==> config.mk <==
export PLATFORM = ihp-sg13g2
export DESIGN_NAME = rs_tag_allocator
export DESIGN_NICKNAME = d
export VERILOG_FILES = /design/src/rtl/rs_tag_allocator_pkg.sv /design/src/rtl/rs_free_pick.sv /design/src/rtl/rs_tag_allocator.sv
export SDC_FILE = /design/constraint.sdc
export NUM_CORES = 1
export LEC_CHECK = 0
export BUFFER_PORTS_ARGS = -buffer_cell sg13g2_buf_4
export CELL_PAD_IN_SITES_DETAIL_PLACEMENT = 0
export CELL_PAD_IN_SITES_GLOBAL_PLACEMENT = 1
export CORE_UTILIZATION = 45
export DETAILED_ROUTE_END_ITERATION = 16
export PLACE_DENSITY = 0.9
export SYNTH_ARGS = -nofsm -noshare
export SYNTH_HDL_FRONTEND = slang
export SYNTH_SLANG_ARGS = --single-unit
export TNS_END_PERCENT = 50
==> constraint.sdc <==
create_clock -name clk -period 1.6 [get_ports clk]
set_clock_uncertainty 0.05 [all_clocks]
set_input_delay 0.24 -clock clk [delete_from_list [all_inputs] [get_ports clk]]
set_output_delay 0.24 -clock clk [all_outputs]
set_load 0.005 [all_outputs]
==> src/rtl/rs_tag_allocator_pkg.sv <==
// Shared reservation-station defines used by the tag allocator, the reservation
// stations and dispatch: pool geometry, tag encoding and per-pool slot state.
package rs_tag_allocator_pkg;

  localparam int RS_SIZE = 6;
  localparam int TAG_W   = 3;
  localparam int CNT_W   = $clog2(RS_SIZE + 1);

  localparam logic [TAG_W-1:0] NO_FREE_TAG = 3'b111;

  typedef logic [RS_SIZE-1:0] slot_vec_t;
  typedef logic [TAG_W-1:0]   tag_t;
  typedef logic [CNT_W-1:0]   cnt_t;

  typedef enum logic {
    POOL_ALU = 1'b0,
    POOL_LS  = 1'b1
  } pool_e;

  typedef struct packed {
    slot_vec_t freeVec;
    cnt_t      freeCnt;
  } pool_state_t;

  localparam pool_state_t POOL_RESET = '{freeVec: '1, freeCnt: cnt_t'(RS_SIZE)};

  // Tags at or beyond RS_SIZE shift out of the vector, giving an all-zero mask.
  function automatic slot_vec_t tagToMask(tag_t tag);
    return slot_vec_t'(1) << tag;
  endfunction

  // Alloc and release never target the same slot, so count moves by +1, -1 or 0.
  function automatic pool_state_t nextPool(pool_state_t cur, logic flushEn,
                                           logic allocEn, tag_t allocTag,
                                           logic relEn, tag_t relTag);
    pool_state_t nxt;
    nxt = cur;
    if (flushEn) begin
      nxt = POOL_RESET;
    end else begin
      if (allocEn) begin
        nxt.freeVec = nxt.freeVec & ~tagToMask(allocTag);
      end
      if (relEn) begin
        nxt.freeVec = nxt.freeVec | tagToMask(relTag);
      end
      nxt.freeCnt = cur.freeCnt + cnt_t'(relEn) - cnt_t'(allocEn);
    end
    return nxt;
  endfunction

endpackage

==> src/rtl/rs_free_pick.sv <==
// Lowest-set-bit encoder over one pool's free bitmap; reports NO_FREE_TAG when
// the pool is exhausted.
module rs_free_pick
  import rs_tag_allocator_pkg::*;
(
  input  logic [RS_SIZE-1:0] free_vec_i,
  output logic [TAG_W-1:0]   tag_o,
  output logic               nonempty_o
);

  // Scan from the top down so the lowest free index is the last one written.
  always_comb begin
    tag_o = NO_FREE_TAG;
    for (int i = RS_SIZE - 1; i >= 0; i--) begin
      if (free_vec_i[i]) begin
        tag_o = TAG_W'(i);
      end
    end
  end

  assign nonempty_o = |free_vec_i;

endmodule

==> src/rtl/rs_tag_allocator.sv <==
// Free/busy bookkeeping for the ALU and LS reservation-station pools: grants
// the lowest free slot to dispatch, frees slots on issue and on flush.
module rs_tag_allocator
  import rs_tag_allocator_pkg::*;
(
  input  logic               clk,
  input  logic               rst,
  input  logic               flush,
  input  logic               disp_req,
  input  logic               disp_is_ls,
  output logic               disp_grant,
  output logic [TAG_W-1:0]   disp_tag,
  output logic               disp_stall,
  input  logic               alu_rel_vld,
  input  logic [TAG_W-1:0]   alu_rel_tag,
  input  logic               ls_rel_vld,
  input  logic [TAG_W-1:0]   ls_rel_tag,
  output logic [RS_SIZE-1:0] alu_free_vec,
  output logic [RS_SIZE-1:0] ls_free_vec,
  output logic [CNT_W-1:0]   alu_free_cnt,
  output logic [CNT_W-1:0]   ls_free_cnt,
  output logic               err_rel
);

  pool_state_t aluPool_q, aluPool_d;
  pool_state_t lsPool_q, lsPool_d;
  logic        errRel_q, errRel_d;

  tag_t  aluPickTag, lsPickTag, pickTag;
  logic  aluNonEmpty, lsNonEmpty, poolNonEmpty;
  logic  aluRelLegal, lsRelLegal, aluRelBad, lsRelBad;
  logic  aluAlloc, lsAlloc;
  pool_e dispPool;

  rs_free_pick u_alu_pick (
    .free_vec_i (aluPool_q.freeVec),
    .tag_o      (aluPickTag),
    .nonempty_o (aluNonEmpty)
  );

  rs_free_pick u_ls_pick (
    .free_vec_i (lsPool_q.freeVec),
    .tag_o      (lsPickTag),
    .nonempty_o (lsNonEmpty)
  );

  // Zero-latency grant from registered state; rst and flush mask the request.
  always_comb begin
    dispPool     = pool_e'(disp_is_ls);
    poolNonEmpty = (dispPool == POOL_LS) ? lsNonEmpty : aluNonEmpty;
    pickTag      = (dispPool == POOL_LS) ? lsPickTag  : aluPickTag;
    disp_grant   = disp_req & poolNonEmpty & ~flush & ~rst;
    disp_stall   = disp_req & ~poolNonEmpty & ~flush & ~rst;
    disp_tag     = disp_grant ? pickTag : NO_FREE_TAG;
    aluAlloc     = disp_grant & (dispPool == POOL_ALU);
    lsAlloc      = disp_grant & (dispPool == POOL_LS);
  end

  // A release is legal only if it names an in-range slot that is currently busy.
  always_comb begin
    aluRelLegal = alu_rel_vld & |(tagToMask(alu_rel_tag) & ~aluPool_q.freeVec);
    lsRelLegal  = ls_rel_vld  & |(tagToMask(ls_rel_tag)  & ~lsPool_q.freeVec);
    aluRelBad   = alu_rel_vld & ~aluRelLegal;
    lsRelBad    = ls_rel_vld  & ~lsRelLegal;
  end

  always_comb begin
    aluPool_d = nextPool(aluPool_q, flush, aluAlloc, aluPickTag, aluRelLegal, alu_rel_tag);
    lsPool_d  = nextPool(lsPool_q,  flush, lsAlloc,  lsPickTag,  lsRelLegal,  ls_rel_tag);
    errRel_d  = errRel_q | aluRelBad | lsRelBad;
  end

  always_ff @(posedge clk or posedge rst) begin
    if (rst) begin
      aluPool_q <= POOL_RESET;
      lsPool_q  <= POOL_RESET;
      errRel_q  <= 1'b0;
    end else begin
      aluPool_q <= aluPool_d;
      lsPool_q  <= lsPool_d;
      errRel_q  <= errRel_d;
    end
  end

  assign alu_free_vec = aluPool_q.freeVec;
  assign ls_free_vec  = lsPool_q.freeVec;
  assign alu_free_cnt = aluPool_q.freeCnt;
  assign ls_free_cnt  = lsPool_q.freeCnt;
  assign err_rel      = errRel_q;

endmodule

After elaboration in Yosys (flattened, before gate mapping):

Cells that the tools add are included.

* add/sub/neg operators: 4
* multiply operators: 0
* div/mod/pow operators: 0
* $lt $le $gt $ge: 0
* equality and inequality tests: 0
* shift operators: 4
* muxes and demuxes: 23
* bitwise logic cells: 30
* reductions and logical operators: 4

Operators with widths (count)
* 2-to-1 mux 6 bit: 6
* 2-to-1 mux 3 bit: 10
* AND 6 bit: 4
* NOT 6 bit: 4
* OR reduction 6 bit: 4
* left shift 1 x 3 -> 6 bit (first input constant): 4
* 2-to-1 mux 9 bit: 2
* AND 1 bit: 12
* OR 6 bit: 2
* 2-to-1 mux 2 bit: 4
* adder 3 x 1 -> 3 bit: 2
* NOT 1 bit: 6
* subtractor 3 x 1 -> 3 bit: 2
* OR 1 bit: 2
* 2-to-1 mux 1 bit: 1

* flip-flop bits (word level): 19
* bits in latches: 0
* memory bits (writable): 0
* memory bits (read-only): 0
* memories kept: 0

Longest topological paths before layout:

* word-level depth: 14
* gate-level depth with buffers: 6

By module:

Synthesis repeated with hierarchy kept, for this count alone.

* cells, all modules: 178
* area, all modules: 2465.7 sq um

Modules (own cells, without submodules)
* rs_tag_allocator: instances 1, cells an instance 158, area an instance 2262.5 sq um, sequential area each 930.8 sq um
* rs_free_pick: instances 2, cells an instance 10, area an instance 101.6 sq um, sequential area each 0.0 sq um

Worst setup path after synthesis:

Ideal clock, no wire load.

* path kind: input to register
* start point: in ls_rel_tag[2]
* end point: reg lsPool_q, in the netlist ls_free_cnt[1]
* arrival time: 0.977 ns
* data required time: 1.428 ns
* setup slack: 0.451 ns
* stages on the path: 5
* buffers on the path: 0
* cell sequence: mux2_1 and3_2 nand3b_1 mux2_1 mux2_1

* word-level cells in the longest chain between the ends: 7

RTL lines
* start, declared: line rs_tag_allocator.sv:17 `input logic [TAG_W-1:0] ls_rel_tag,`
* left shift 1 x 3 -> 6 bit: line rs_tag_allocator_pkg.sv:29 `return slot_vec_t'(1) << tag;`
* AND 6 bit: line rs_tag_allocator.sv:62 `lsRelLegal = ls_rel_vld & |(tagToMask(ls_rel_tag) & ~lsPool_q.freeVec);`
* OR reduction 6 bit: line rs_tag_allocator.sv:62
* AND 1 bit: line rs_tag_allocator.sv:62
* adder 3 x 1 -> 3 bit: line rs_tag_allocator_pkg.sv:47 `nxt.freeCnt = cur.freeCnt + cnt_t'(relEn) - cnt_t'(allocEn);`
* subtractor 3 x 1 -> 3 bit: line rs_tag_allocator_pkg.sv:47
* 2-to-1 mux 9 bit: line rs_tag_allocator_pkg.sv:38 `if (flushEn) begin`
* end signal, assigned: line rs_tag_allocator.sv:80 `lsPool_q <= lsPool_d;`
* end, declared: line rs_tag_allocator.sv:26 `pool_state_t lsPool_q, lsPool_d;`

No other way between the ends.

Final worst setup path:

* start point: reg lsPool_q, in the netlist ls_free_vec[1]
* end point: out disp_tag[0]

* word-level cells in the longest chain between the ends: 6
* elaborated cells between the ends (all ways): 9
* classes of those cells: mux (5); bitwise (3); reduce/logical (1)

RTL lines
* OR reduction 6 bit: line rs_free_pick.sv:21 `assign nonempty_o = |free_vec_i;`
* 2-to-1 mux 1 bit: line rs_tag_allocator.sv:50 `poolNonEmpty = (dispPool == POOL_LS) ? lsNonEmpty : aluNonEmpty;`
* AND 1 bit (3 in series): line rs_tag_allocator.sv:52 `disp_grant = disp_req & poolNonEmpty & ~flush & ~rst;`
* 2-to-1 mux 3 bit *: line rs_tag_allocator.sv:54 `disp_tag = disp_grant ? pickTag : NO_FREE_TAG;`
* end, declared: line rs_tag_allocator.sv:12 `output logic [TAG_W-1:0] disp_tag,`

Every way passes the cells marked *; elsewhere a longest branch is shown, timed or not.

==> results.sh <==
export IMPL_status="finished, final reports clean"
export IMPL_syn_inst=176
export IMPL_synth_comb_area_leader="simple AND/OR/NAND/NOR gates"
export IMPL_synth_mux_area_share_pct=11.18
export IMPL_worstSkewPairLatency_ns=0.19
export IMPL_clockBufferDepth=2
export IMPL_power_density_mw_per_mm2=312.7
export IMPL_hold_start="ls_rel_tag[0]"
export IMPL_fin_crit_sh_pct=91.94
export IMPL_fin_util_pct=58.72
export IMPL_drc=0
export IMPL_start_util_pct=46.78
export IMPL_synth_xor_area_share_pct=0.5882
export IMPL_path_class="flop to output pin"
export IMPL_cts_root_buf="buf_4"
export IMPL_use_metal3_pct=9.566
export IMPL_crit_path_max_incr_delay_ns=0.23
export IMPL_worst_pin_slew_ns=0.2458
export IMPL_dp_hpwl_mm=4.491
export IMPL_die_h_um=109.1
export IMPL_grt_max_degree=9
export IMPL_synth_area_mm2=0.002468
export IMPL_htreeDepth=2
export IMPL_drv_fanout=0
export IMPL_cts_resized=0
export IMPL_cts_sinks=19
export IMPL_drive_gt1_share_pct=20.63
export IMPL_die_area_mm2=0.01189
export IMPL_rr_worst_depth=5
export IMPL_finalCriticalPeriod_ns=1.471
export IMPL_syn_area_per_cell_um2=14.02
export IMPL_min_path_type="primary input to flop"
export IMPL_post_synth_top_area_cell="dfrbpq_1"
export IMPL_setup_violations=0
export IMPL_rsz0062_at_grt="false"
export IMPL_vias_per_cell=6.336
export IMPL_grt_pass1_vias=1429
export IMPL_boundaryPins=37
export IMPL_taps=0
export IMPL_wl_mm=5.338
export IMPL_yosys_register_bits=19
export IMPL_ant_nets=0
export IMPL_grt_util_metal4_pct=0.4042
export IMPL_startpoint="ls_free_vec[1]$_DFF_PP1_"
export IMPL_synthToLayoutAreaGrowth_pct=25.51
export IMPL_drv_slew=0
export IMPL_critPathCaptureType="output pin"
export IMPL_clock_fmax_mhz=679.8
export IMPL_ctsHoldBuffers=0
export IMPL_top_usage_layer="Metal2"
export IMPL_max_slew_margin_rel_pct=90.20
export IMPL_ys_top_cells_by_area="dfrbpq_1 (38%), mux2_1 (8.8%), nor3_1 (6.3%), nor2_1 (6.2%), inv_1 (5.7%)"
export IMPL_row_count=19
export IMPL_rrSetupSlack_ns=0.38
export IMPL_ys_types=29
export IMPL_hold_end="ls_free_vec[3]$_DFF_PP1_"
export IMPL_portBuffers=36
export IMPL_postCtsSetupBuffers=0
export IMPL_irDropWorstVdd_mv=3.480
export IMPL_crit_family="simple AND/OR/NAND/NOR gates"
export IMPL_synthSimpleGateAreaFrac_pct=32.72
export IMPL_drtIter0Drc=125
export IMPL_routedWlPerCell_um=23.94
export IMPL_overflow=0
export IMPL_clk_pin_slew_ns=0.04
export IMPL_cp_slowest_cell="and4_1"
export IMPL_yosysSeqAreaShare_pct=37.72
export IMPL_maxCapViolCount=0
export IMPL_synth_compound_area_share_pct=10.88
export IMPL_fin_tns_setup_ns=0
export IMPL_cts_tree="built"
export IMPL_final_nets=237
export IMPL_grt_total_usage_pct=6.580
export IMPL_cp_max_fo=5
export IMPL_final_hold_violation_count=0
export IMPL_grtUsagemetal2_pct=17.50
export IMPL_gp_congestion=0.4895
export IMPL_synth_top_area_share_pct=37.72
export IMPL_r2r_end="alu_free_cnt[2]$_DFF_PP1_"
export IMPL_cp_start_kind="flop"
export IMPL_worstPathRequired_ns=1.31
export IMPL_die_w_um=109.1
export IMPL_via_count=1413
export IMPL_n_antenna_cell=0
export IMPL_hold_depth=2
export IMPL_yosysWarnings=1
export IMPL_coreArea_mm2=0.005274
export IMPL_drt_pass1_iter_count=4
export IMPL_crit_chain="and3_1 > and4_1 > nor2_1 > nand2_1 > nand3_1 > buf_4"
export IMPL_antenna_found_initial=0
export IMPL_syn_num_nets=189
export IMPL_arrival_ns=1.18
export IMPL_grt_pass1_wl_mm=8.755
export IMPL_leakage_uw=0.1503
export IMPL_critPathBufInv=1
export IMPL_cts_buffers=5
export IMPL_r2r_start="alu_free_vec[4]$_DFF_PP1_"
cell families (layout without fill, tap and decap cells):
family	count (synthesis)	after routing
AND/OR/NAND/NOR	87	87
AO/OA/AOI/OAI	26	26
flip-flops	19	19
XOR/XNOR	1	1
multiplexers	14	14
buffers and inverters	29	76
routing by layer:
layer   routed length (µm)  vias up
Metal1                   -      731
Metal2                2856      636
Metal3                2273       46
Metal4                 208        0
Metal5                   0        -
Yosys cell counts:
| library cell | count |
|---|---|
| and2_1 | 2 |
| and3_1 | 4 |
| nand2_1 | 8 |
| nand4_1 | 6 |
| mux2_1 | 12 |
| and4_1 | 1 |
| a22oi_1 | 1 |
| mux4_1 | 1 |
| nand3b_1 | 4 |
| a221oi_1 | 5 |
| and3_2 | 1 |
| a21o_1 | 1 |
| a21oi_1 | 13 |
| dfrbpq_1 | 19 |
| nand3_1 | 10 |
| nor3_1 | 17 |
| inv_1 | 26 |
| mux2_2 | 1 |
| o21ai_1 | 6 |
| nor3_2 | 1 |
| xnor2_1 | 1 |
| nor2_2 | 2 |
| nor4_1 | 2 |
| or3_1 | 2 |
| buf_4 | 1 |
| nor2_1 | 21 |
| nor2b_1 | 1 |
| buf_1 | 2 |
| nand2b_1 | 5 |
layout by cell type (no fill, tap or decap), types with 2 or more instances in the layout:
| cell type | count |
|---|---|
| a21oi_1 | 13 |
| a221oi_1 | 5 |
| and2_1 | 2 |
| and3_1 | 4 |
| buf_1 | 8 |
| buf_4 | 41 |
| dfrbpq_1 | 19 |
| inv_1 | 27 |
| mux2_1 | 12 |
| nand2_1 | 8 |
| nand2b_1 | 5 |
| nand3_1 | 10 |
| nand3b_1 | 4 |
| nand4_1 | 6 |
| nor2_1 | 21 |
| nor2_2 | 2 |
| nor3_1 | 17 |
| nor4_1 | 2 |
| o21ai_1 | 6 |
| or3_1 | 2 |
state kept, by name (all words and copies together), names as in the netlist:
register      flops
ls_free_cnt       3
alu_free_cnt      3
err_rel           1
alu_free_vec      6
ls_free_vec       6
worst reg2reg max path, stage by stage (launching register included):
cell and delay (ns):
dfrbpq_1 0.24, mux4_1 0.21, nand2b_1 0.11, a21oi_1 0.16, mux2_1 0.21, mux2_1 0.14
final cells by class:
type | count | area (µm²)
Clock inverter | 1 | 5.443
Fill cell | 301 | 2177
Multi-Input combinational cell | 128 | 1366
Clock buffer | 5 | 72.58
Inverter | 26 | 141.5
Sequential cell | 19 | 930.8
Timing Repair Buffer | 44 | 580.6
report_power, final:
part           internal, µW  switching (µW)
logic                  44.4            46.8
registers               645            3.90
clock network           117             111
total                   806             162
how the worst max path moves through the flow:
| stage | end | slack (ns) | cells past startpoint |
|---|---|---|---|
| after CTS | disp_tag[0] | 0.12 | 6 |
| after global routing | disp_tag[0] | 0.01 | 6 |
| after floorplan | ls_free_cnt[1]$_DFF_PP1_ | 0.45 | 5 |
| final | disp_tag[0] | 0.13 | 6 |
| after global placement | disp_tag[0] | 0.27 | 7 |
| after detailed placement | ls_free_cnt[1]$_DFF_PP1_ | 0.23 | 6 |
per-stage QoR:
stage	total power, µW	std cells	hold slack [ns]	worst slack [ns]	cell area, µm²
floorplan	698.8	176	0.2385	0.4508	2468
global placement	746.0	217	0.2626	0.2690	3019
detailed placement	748.6	217	0.2682	0.2298	3019
CTS	972.5	223	0.1826	0.1205	3097
global route	1001	223	0.1792	0.01132	3097
finish	968.3	223	0.1874	0.1290	3097
Note: power is estimated with default switching activity, not from simulation.
